<file path="src/rtl/io_bus_master.sv">
// Valid/ready command initiator for the 8-bit memory-mapped IO bus (write/read bursts, poll).
// Define IO_BUS_MASTER_POLL_EN to support the poll op; otherwise op 10 is rejected like op 11.
module io_bus_master #(
    parameter int unsigned POLL_LIMIT = 1000
) (
    input  logic       clk,
    input  logic       rst,
    input  logic       i_cmd_valid,
    output logic       o_cmd_ready,
    input  logic [1:0] i_cmd_op,
    input  logic [7:0] i_cmd_addr,
    input  logic [7:0] i_cmd_data,
    input  logic [7:0] i_cmd_mask,
    input  logic [7:0] i_cmd_count,
    input  logic       i_cmd_inc,
    output logic       o_rsp_valid,
    input  logic       i_rsp_ready,
    output logic [7:0] o_rsp_data,
    output logic       o_rsp_last,
    output logic       o_rsp_err,
    output logic [7:0] o_io_address,
    output logic [7:0] o_io_dout,
    output logic       o_io_w_en,
    output logic       o_io_r_en,
    input  logic [7:0] i_io_din
);

    localparam int unsigned AW  = 8;
    localparam int unsigned DW  = 8;
    localparam int unsigned CW  = 8;
    localparam int unsigned PCW = 16;
    localparam logic [PCW-1:0] POLL_MAX = PCW'(POLL_LIMIT);
    localparam logic [1:0] OP_WR   = 2'b00;
    localparam logic [1:0] OP_RD   = 2'b01;
`ifdef IO_BUS_MASTER_POLL_EN
    localparam logic [1:0] OP_POLL = 2'b10;
`endif

    typedef enum logic [2:0] {
        S_IDLE,
        S_WRITE,
        S_RD_REQ,
        S_RD_CAP,
        S_RSP
`ifdef IO_BUS_MASTER_POLL_EN
        , S_POLL_REQ
        , S_POLL_CAP
`endif
    } state_t;

    state_t          r_state;
    logic            r_cmd_ready;
    logic            r_rsp_valid;
    logic [DW-1:0]   r_rsp_data;
    logic            r_rsp_last;
    logic            r_rsp_err;
    logic [AW-1:0]   r_io_address;
    logic [DW-1:0]   r_io_dout;
    logic            r_io_w_en;
    logic            r_io_r_en;
    logic [CW-1:0]   r_beats;
    logic            r_inc;
`ifdef IO_BUS_MASTER_POLL_EN
    logic [DW-1:0]   r_data;
    logic [DW-1:0]   r_mask;
    logic [PCW-1:0]  r_attempts;
`endif
    logic            w_unused_ok;

    assign w_unused_ok = ^{i_cmd_mask, POLL_MAX};

    always_ff @(posedge clk or posedge rst) begin
        if (rst) begin
            r_state      <= S_IDLE;
            r_cmd_ready  <= 1'b0;
            r_rsp_valid  <= 1'b0;
            r_rsp_data   <= '0;
            r_rsp_last   <= 1'b0;
            r_rsp_err    <= 1'b0;
            r_io_address <= '0;
            r_io_dout    <= '0;
            r_io_w_en    <= 1'b0;
            r_io_r_en    <= 1'b0;
            r_beats      <= '0;
            r_inc        <= 1'b0;
`ifdef IO_BUS_MASTER_POLL_EN
            r_data       <= '0;
            r_mask       <= '0;
            r_attempts   <= '0;
`endif
        end else begin
            case (r_state)
                S_IDLE: begin
                    r_cmd_ready <= 1'b1;
                    if (i_cmd_valid && r_cmd_ready) begin
                        r_cmd_ready <= 1'b0;
                        r_beats     <= i_cmd_count;
                        r_inc       <= i_cmd_inc;
                        case (i_cmd_op)
                            OP_WR: begin
                                r_io_w_en    <= 1'b1;
                                r_io_address <= i_cmd_addr;
                                r_io_dout    <= i_cmd_data;
                                r_state      <= S_WRITE;
                            end
                            OP_RD: begin
                                r_io_r_en    <= 1'b1;
                                r_io_address <= i_cmd_addr;
                                r_state      <= S_RD_REQ;
                            end
`ifdef IO_BUS_MASTER_POLL_EN
                            OP_POLL: begin
                                r_io_r_en    <= 1'b1;
                                r_io_address <= i_cmd_addr;
                                r_data       <= i_cmd_data;
                                r_mask       <= i_cmd_mask;
                                r_attempts   <= PCW'(1);
                                r_beats      <= '0;
                                r_state      <= S_POLL_REQ;
                            end
`endif
                            default: begin
                                // Rejected op: answer at once without touching the bus
                                r_beats     <= '0;
                                r_rsp_valid <= 1'b1;
                                r_rsp_data  <= '0;
                                r_rsp_err   <= 1'b1;
                                r_rsp_last  <= 1'b1;
                                r_state     <= S_RSP;
                            end
                        endcase
                    end
                end
                S_WRITE: begin
                    if (r_beats == '0) begin
                        r_io_w_en   <= 1'b0;
                        r_cmd_ready <= 1'b1;
                        r_state     <= S_IDLE;
                    end else begin
                        r_beats      <= r_beats - CW'(1);
                        r_io_address <= r_io_address + AW'(r_inc);
                    end
                end
                S_RD_REQ: begin
                    r_io_r_en <= 1'b0;
                    r_state   <= S_RD_CAP;
                end
                S_RD_CAP: begin
                    r_rsp_valid <= 1'b1;
                    r_rsp_data  <= i_io_din;
                    r_rsp_last  <= (r_beats == '0);
                    r_rsp_err   <= 1'b0;
                    r_state     <= S_RSP;
                end
                S_RSP: begin
                    if (i_rsp_ready) begin
                        r_rsp_valid <= 1'b0;
                        if (r_beats != '0) begin
                            r_beats      <= r_beats - CW'(1);
                            r_io_address <= r_io_address + AW'(r_inc);
                            r_io_r_en    <= 1'b1;
                            r_state      <= S_RD_REQ;
                        end else begin
                            r_cmd_ready <= 1'b1;
                            r_state     <= S_IDLE;
                        end
                    end
                end
`ifdef IO_BUS_MASTER_POLL_EN
                S_POLL_REQ: begin
                    r_io_r_en <= 1'b0;
                    r_state   <= S_POLL_CAP;
                end
                S_POLL_CAP: begin
                    if ((i_io_din & r_mask) == (r_data & r_mask)) begin
                        r_rsp_valid <= 1'b1;
                        r_rsp_data  <= i_io_din;
                        r_rsp_err   <= 1'b0;
                        r_rsp_last  <= 1'b1;
                        r_state     <= S_RSP;
                    end else if (r_attempts < POLL_MAX) begin
                        r_attempts <= r_attempts + PCW'(1);
                        r_io_r_en  <= 1'b1;
                        r_state    <= S_POLL_REQ;
                    end else begin
                        r_rsp_valid <= 1'b1;
                        r_rsp_data  <= i_io_din;
                        r_rsp_err   <= 1'b1;
                        r_rsp_last  <= 1'b1;
                        r_state     <= S_RSP;
                    end
                end
`endif
                default: r_state <= S_IDLE;
            endcase
        end
    end

    assign o_cmd_ready  = r_cmd_ready;
    assign o_rsp_valid  = r_rsp_valid;
    assign o_rsp_data   = r_rsp_data;
    assign o_rsp_last   = r_rsp_last;
    assign o_rsp_err    = r_rsp_err;
    assign o_io_address = r_io_address;
    assign o_io_dout    = r_io_dout;
    assign o_io_w_en    = r_io_w_en;
    assign o_io_r_en    = r_io_r_en;

endmodule

</file>
<file path="config.mk">
export PLATFORM = asap7
export DESIGN_NAME = io_bus_master
export DESIGN_NICKNAME = d
export VERILOG_FILES = /design/src/rtl/io_bus_master.sv
export SDC_FILE = /design/constraint.sdc
export NUM_CORES = 1
export LEC_CHECK = 0
export BUFFER_PORTS_ARGS = -buffer_cell BUFx2_ASAP7_75t_R
export CORE_ASPECT_RATIO = 1.25
export CORE_MARGIN = 1
export CORE_UTILIZATION = 50
export CORNER = TC
export CTS_CLUSTER_SIZE = 24
export DETAILED_ROUTE_END_ITERATION = 7
export PLACE_DENSITY = 0.85
export SLEW_MARGIN = 10
export SYNTH_ARGS = -nofsm -noshare
export SYNTH_HDL_FRONTEND = slang
export SYNTH_SLANG_ARGS = --single-unit
</file>
<file path="constraint.sdc">
# times in ps, capacitances in fF
create_clock -name clk -period 318 [get_ports clk]
set_input_delay 63.6 -clock clk [delete_from_list [all_inputs] [get_ports clk]]
set_output_delay 63.6 -clock clk [all_outputs]
set_load 5 [all_outputs]
</file>
== Yosys cells after proc, flatten, opt, wreduce, memory -nomap -nowiden ==
Cells that the tools add are included.
W data, S select, Z words.
Word-level totals
  register bits after elaboration: 42
  output and inout bits: 30
  logic and storage cells: 91
Cells by class
  add/sub/neg operators: 2
  eq/ne operators: 15
  multiplexer cells: 41
  reductions and logical operators: 21
Operators by type and width (count)
  $mux W8: 12
  $pmux W8 S3: 2
  $ne A2 B2 Y1 const B: 8
  $pmux W8 S2: 1
  $pmux W3 S5: 1
  $mux W1: 14
  $reduce_and A4 Y1: 3
  $reduce_and A5 Y1: 2
  $mux W3: 3
  $pmux W1 S3: 3
  $reduce_and A3 Y1: 3
  $reduce_bool A3 Y1: 3
  $add A8 B1 Y8: 1
  $logic_not A8 Y1: 1
  $reduce_bool A8 Y1: 1
  $sub A8 B1 Y8 const B: 1
  $eq A3 B2 Y1 const B: 2
  $pmux W1 S2: 3
  $pmux W3 S2: 1
  $reduce_and A6 Y1: 1
  $ne A2 B1 Y1 const B: 2
  $reduce_bool A2 Y1: 2
  $eq A3 B1 Y1 const B: 1
  $eq A3 B3 Y1 const B: 1
  7 further kinds: 7

== Longest topological paths before layout ==
Gate-level depths: netlist (run 1).
  depth in word-level cells: 5
  gate-level depth with buffers: 8

== Least setup slack after synthesis (run 1) ==
Ideal clock, no wire load.
  kind: register to register
  start point: register r_state[2]
  end point: register r_io_address[0], in the netlist o_io_address[0]
  setup time: 27.5 ps
  arrival: 270.8 ps
  data required time: 290.5 ps
  setup slack: 19.6 ps
  cell stages (with the launch flop): 9
  path buffers: 3
  clock period less this slack: 298.4 ps
  cells stage by stage: DFFASRHQNx1 > BUFx4f > NAND2x1 > AOI21x1 > OR4x1 > BUFx6f > BUFx12f > OR3x1 > AOI22x1
Between the ends
  word-level cells in the longest chain between the ends: 3
  elaborated cells between the ends (all ways): 11
Ends and longest elaborated chain
  start: declaration: RTL line 51  | state_t r_state;
  start signal: assignment: RTL line 74  | r_state <= S_IDLE;
  start signal: assignment: RTL line 104  | r_state <= S_WRITE;
  start signal: assignment: RTL line 109  | r_state <= S_RD_REQ;
  $eq A3 B3 Y1, or another cell as far along: RTL line 92  | case (r_state)
  $ne A2 B2 Y1 (no line) / $reduce_bool A3 Y1 (equally long branches)
  $reduce_and A6 Y1 (no line)
  end signal: assignment: RTL line 102  | r_io_address <= i_cmd_addr;
  end signal: assignment: RTL line 108  | r_io_address <= i_cmd_addr;
  end signal: assignment: RTL line 141  | r_io_address <= r_io_address + AW'(r_inc);
  end: declaration: RTL line 57  | logic [AW-1:0] r_io_address;
Several ways; a longest one is shown, not always the timed one.
A chain may end at the register's enable or synchronous reset.

== Worst setup path after layout (run 1) ==
  start point: register r_state[0]
  end point: register r_io_address[1], in the netlist o_io_address[1]
Same word-level chain as after synthesis.

==> results of run 1 <==
## logic make-up after synthesis
logic type             after synthesis  share of synthesized area, %
AO/OA/AOI/OAI                       83                         27.50
buffers and inverters               57                         9.140
other                                1                        0.1246
AND/OR/NAND/NOR                     67                         17.41
flip-flops                          42                         45.37
XOR/XNOR                             1                        0.4570
## timing repair
| item | in CTS | in global routing |
|---|---|---|
| hold buffers | 0 | 0 |
| endpoints found under the setup margin | 0 | 4 |
| setup buffers | 0 | 0 |
| resized for setup | 0 | 0 |
| endpoints found under the hold margin | 0 | 0 |
## cell usage in the layout (no fill, tap or decap), drive strengths merged
| master | Yosys | layout |
|---|---|---|
| TIEHI | 1 | 42 |
| AO21 | 15 | 15 |
| OA211 | 5 | 5 |
| XOR2 | 1 | 1 |
| INV | 46 | 47 |
| AOI21 | 7 | 7 |
| AOI22 | 4 | 4 |
| AND2 | 9 | 9 |
| OR4 | 3 | 3 |
| DFFASRHQN | 42 | 42 |
| NOR2 | 9 | 9 |
| OAI21 | 4 | 4 |
| NAND2 | 18 | 18 |
| BUF | 11 | 86 |
| OA22 | 1 | 1 |
| AO32 | 7 | 7 |
| NAND3 | 2 | 2 |
| OA21 | 15 | 15 |
| AO221 | 1 | 1 |
| OR2 | 3 | 3 |
| OR3 | 11 | 11 |
| AND3 | 8 | 8 |
| AND4 | 4 | 4 |
| AO22 | 24 | 24 |
## layout make-up
class / instances / share of cell area (%)
Clock buffer: 7 / 1.672
Clock inverter: 1 / 0.1967
Inverter: 46 / 4.523
Multi-Input combinational cell: 151 / 35.79
Sequential cell: 42 / 35.79
Tap cell: 68 / 4.458
Tie cell: 42 / 4.130
Timing Repair Buffer: 79 / 13.44
## power groups by stage
stage	Clock, uW	Combinational [uW]	Sequential, uW
after global routing	98.5	677	316
after floorplan	0	542	310
after detailed placement	0	648	316
after CTS	94.0	650	311
after global placement	0	639	315
final	93.0	649	311
## worst paths after layout
kind	to	slack (ps)	cells past startpoint
max in group asynchronous	o_cmd_ready	240	3
max reg2reg	o_io_address[1]	6	6
min reg2reg	o_rsp_err	57	1
min	o_rsp_valid	15	2
max	o_io_address[1]	6	6
min in group asynchronous	o_rsp_data[6]	44	3
## state kept, by name (all words and copies together), names as in the netlist
name,cells
o_cmd_ready,1
o_io_address,8
o_io_dout,8
o_io_r_en,1
o_io_w_en,1
o_rsp_data,8
o_rsp_err,1
o_rsp_last,1
o_rsp_valid,1
r_beats,8
r_inc,1
r_state,3
## metal layers
layer,GRT usage [%],up-vias,share of wire [%]
M4,3.462,38,12
M3,17.93,174,51
M2,17.63,1474,34
M7,0,-,0
M6,0,0,0
M5,2.162,0,3.5
M1,-,1052,-
## per-stage QoR
step / worst slack [ps] / hold WS, ps / power, uW / TNS, ps
floorplan: 19.63 / 56.38 / 852.6 / 0
global route: -2.431 / 11.27 / 1091 / -5.466
detailed placement: 10.89 / 59.12 / 963.8 / 0
global placement: 11.80 / 58.67 / 953.7 / 0
CTS: 7.629 / 13.97 / 1055 / 0
finish: 5.945 / 14.78 / 1053 / 0
==> reports/qor.yml, run 1 <==
status:
  outcome: "complete, no violations"
synthesis:
  syn_inst: 251
  yosysMostFrequentCell: "INVx1"
  synth_seq_area_share_pct: 45.37
  yosys_warnings: 1
  netlist.area_leader.share_pct: 45.37
  ys_async_sr_fraction_pct: 100.0
  synthTopCellsByCount: "INVx1 (46), DFFASRHQNx1 (42), NAND2x1 (18)"
  yosysUniqueCellTypes: 29
  syn_area_um2: 35.09
  synth_area_leader_cell: "DFFASRHQNx1"
  ys_dominant_reg_cell: "DFFASRHQNx1"
  syn_avg_cell_area_um2: 0.1398
  synth_area_leaders: "DFFASRHQNx1 (45%), AO22x1 (6.4%), INVx1 (5.7%), NAND2x1 (4.5%), OA21x2 (4.4%)"
  ys_ff_latch: 42
floorplan:
  rows: 34
  chipWidth_um: 9.493
  die_area_um2: 107.9
  die_height_um: 11.37
  start_util_pct: 51.30
  ios: 77
  fp.coreArea_um2: 68.41
global_route:
  grt_overflow: 0
  grt_pass1_wl_um: 1175
  grt_use_total_pct: 8.456
  grt_start_max_net_pins: 43
  grt_pass1_vias: 2686
finish:
  syn_to_final_growth_pct: 26.76
  layout.nets: 414
  drive_above_1_share_pct: 34.78
  fillers: 392
  design_area_um2: 44.48
  multiInputGateArea_um2: 15.92
  seq_area_um2: 15.92
  fin_util_pct: 65.03
  finalNonFillerCells: 436
  diodes: 0
clocking:
  clkTransAtPathRegs_ps: 39
  cts_inserted_buffers: 5
  ctsLongestPathBuffers: 2
  clock_latency_ps: 56
  cts_tree: "done"
  htreeDepth: 2
  cts-root-buf: "BUFx2"
  clock-sinks: 42
sta:
  period_share_pct: 98.13
  min_period_ps: 312.1
  tightest_slew_ps: 125.5
  fmax_mhz: 3205
  fin_skew_ps: 5.878
  finalHoldViolCount: 0
  rsz0062_at_grt: "yes"
  setup_violations: 0
  maxSlewHeadroom_pct: 60.77
  slew_viol_final: 0
drt:
  remaining_drc_errors: 0
  drt_iter0_drc: 52
  drt-total-wl_um: 718
  routedWlPerCell_um: 1.647
  wl_m2_um: 242
  m4_length_um: 87
  vias_per_cell: 6.280
  drt_pass1_iterations: 3
  ant_nets: 0
  wl_m3_um: 363
  num_vias: 2738
run:
  max_cap_viol_count: 0
pwr:
  power_per_cell_area_nw_per_um2: 23660
  irDropWorstVdd_v: 0.006058
  cellLeakagePower_uw: 0.02828
  power.internal_uw: 585.5
  seqPwrFrac_pct: 29.5
  switchingPower_uw: 467.1
  p_sw_share_pct: 44.38
  pwr-share-clk_pct: 8.8
  combPwrFrac_pct: 61.7
setup_path:
  cp.required_ps: 359
  worst_path_max_delay_cell: "DFFASRHQNx1"
  r2r_start: "r_state[0]"
  crit_chain: "BUFx3 > AO21x1 > INVx1 > OR4x1 > NOR2x1 > AO22x2"
  crit_buf_inv: 2
  crit_fanout: 12
  arrival_ps: 353
  worstSetupStartpoint: "r_state[0]"
  slowest_delay_ps: 82
  start_kind: "register"
  critPathTopFamily: "simple AND/OR/NAND/NOR gates"
  cp-end-kind: "register"
  crit_type: "reg -> reg"
place:
  placed_cell_area_um2: 43.65
  dp_hpwl_um: 544.3
  dp_cells: 428
  gp_congestion: 0.5378
  port_buffers: 68
hold_path:
  min_from: "i_rsp_ready"
  min_path_type: "in -> reg"
(Power assumes the default switching activity.)
==> run 2: changes to the inputs <==
--- a/config.mk
+++ b/config.mk
@@ -5,7 +5,7 @@
 export SDC_FILE = /design/constraint.sdc
 export NUM_CORES = 1
 export LEC_CHECK = 0
-export BUFFER_PORTS_ARGS = -buffer_cell BUFx2_ASAP7_75t_R
+export BUFFER_PORTS_ARGS = -buffer_cell BUFx3_ASAP7_75t_R
 export CORE_ASPECT_RATIO = 1.25
 export CORE_MARGIN = 1
 export CORE_UTILIZATION = 50
==> run 2 against run 1 <==
Effect of this change:
- hold slack worse by 4.7 ps
- cell count up 0.23%
- first-iteration DRC count up 140%
- critical path depth unchanged
- combinational power up 4.0%
- wire length up 1.1%
- non-clock buffer count up 1
- clock-buffer cell count unchanged
==> reports/qor.yml, run 2 (synthesis gave the netlist of run 1 again) <==
sta:
  setup_violations: 0
  min_period_ps: 306.8
  maxSlewHeadroom_pct: 60.46
  tightest_slew_ps: 126.5
  period_share_pct: 96.48
  fmax_mhz: 3259
  finalHoldViolCount: 0
  fin_tns_setup_ps: 0
  slew_viol_final: 0
  rsz0062_at_grt: "no"
  fin_skew_ps: 5.858
drt:
  routedWlPerCell_um: 1.661
  vias_per_cell: 6.364
  drt_iter0_drc: 123
  remaining_drc_errors: 0
  drt-total-wl_um: 726
  num_vias: 2781
  ant_nets: 0
  drt_pass1_iterations: 3
setup_path:
  cp.required_ps: 358
  worst-path-stages: 6
  arrival_ps: 347
  crit_buf_inv: 2
  crit_type: "reg -> reg"
  worst_path_max_delay_cell: "DFFASRHQNx1"
  crit_chain: "BUFx3 > AO21x1 > INVx1 > OR4x1 > NOR2x1 > AO22x2"
  critPathTopFamily: "simple AND/OR/NAND/NOR gates"
  start_kind: "register"
  r2r_cells: 6
  crit_fanout: 12
  slowest_delay_ps: 79
  cp-end-kind: "register"
finish:
  mostFrequentLayoutCell: "BUFx3"
  finalNonFillerCells: 437
  diodes: 0
  syn_to_final_growth_pct: 29.83
  layout.nets: 415
  layout_common_cells: "BUFx3 (79), INVx1 (46), DFFASRHQNx1 (42), TIEHIx1 (42), NAND2x1 (18)"
  drive_above_1_share_pct: 34.96
clocking:
  clkTransAtPathRegs_ps: 41
  ctsLongestPathBuffers: 2
  cts-root-buf: "BUFx2"
  cts_setup_buffers: 0
  ctsHoldBuffers: 0
  clock_latency_ps: 55
  ctsResizeCount: 0
  cts_tree: "done"
  cts_inserted_buffers: 5
  clock-sinks: 42
  htreeDepth: 2
floorplan:
  die_area_um2: 107.9
  fp.coreArea_um2: 68.41
  chipWidth_um: 9.493
  ios: 77
  start_util_pct: 51.30
  die_height_um: 11.37
  rows: 34
hold_path:
  min_path_cells: 2
  min_path_type: "in -> reg"
global_route:
  grt_overflow: 0
  grt_pass1_vias: 2642
  grt_pass1_wl_um: 1198
  grt_use_total_pct: 8.519
  grt_start_max_net_pins: 43
pwr:
  seqPwrFrac_pct: 28.8
  power_per_cell_area_nw_per_um2: 23710
  power.internal_uw: 608.9
  irDropWorstVdd_v: 0.005382
  cellLeakagePower_uw: 0.03103
  p_sw_share_pct: 43.63
  switchingPower_uw: 471.3
  combPwrFrac_pct: 62.5
  pwr-share-clk_pct: 8.7
run:
  max_cap_viol_count: 0
status:
  outcome: "complete, no violations"
place:
  gp_congestion: 0.5320
  port_buffers: 68
  dp_hpwl_um: 547.4
  dp_cells: 428
==> run 2: path summary, 6_finish.rpt <==
kind	startpoint	endpoint	slack (ps)
min in group asynchronous	rst	o_rsp_data[1]	41
min	i_rsp_ready	o_rsp_valid	10
max reg2reg	r_state[0]	o_io_address[1]	11
min reg2reg	o_rsp_err	o_rsp_err	59
max	r_state[0]	o_io_address[1]	11
max in group asynchronous	rst	o_cmd_ready	242
==> run 2: cell type report <==
type                            instances  area, um2
Clock buffer                            7     0.7436
Inverter                               46      2.012
Tie cell                               42      1.837
Tap cell                               68      1.983
Clock inverter                          1    0.08748
Timing Repair Buffer                   80      7.057
Fill cell                             395      22.85
Sequential cell                        42      15.92
Multi-Input combinational cell        151      15.92
==> run 2: power by group through the flow <==
| stage | Combinational, uW | Sequential, uW | Clock (uW) |
|---|---|---|---|
| after floorplan | 542 | 310 | 0 |
| after global placement | 663 | 315 | 0 |
| after detailed placement | 671 | 316 | 0 |
| after CTS | 673 | 311 | 94.7 |
| after global routing | 705 | 316 | 99.9 |
| final | 675 | 311 | 93.8 |
==> run 2: layer usage <==
metal / wire length, um / global-route usage [%] / vias up
M1: - / - / 1054
M2: 255 / 19.40 / 1503
M3: 358 / 17.04 / 188
M4: 83 / 2.923 / 36
M5: 28 / 2.322 / 0
M6: 0 / 0 / 0
M7: 0 / 0 / -
==> run 2: through the flow <==
| stage | setup WS, ps | power, uW | area [um2] | hold slack (ps) | util (%) |
|---|---|---|---|---|---|
| after floorplan | 19.63 | 852.6 | 36.89 | 56.38 | - |
| final | 11.19 | 1080 | 45.56 | 10.06 | 66.60 |
| after global placement | 12.57 | 977.8 | 44.64 | 58.66 | 65.26 |
| after CTS | 7.044 | 1079 | 45.48 | 9.889 | 66.47 |
| after global routing | 2.577 | 1121 | 45.56 | 7.604 | 66.60 |
| after detailed placement | 10.63 | 987.1 | 44.64 | 60.05 | 65.26 |
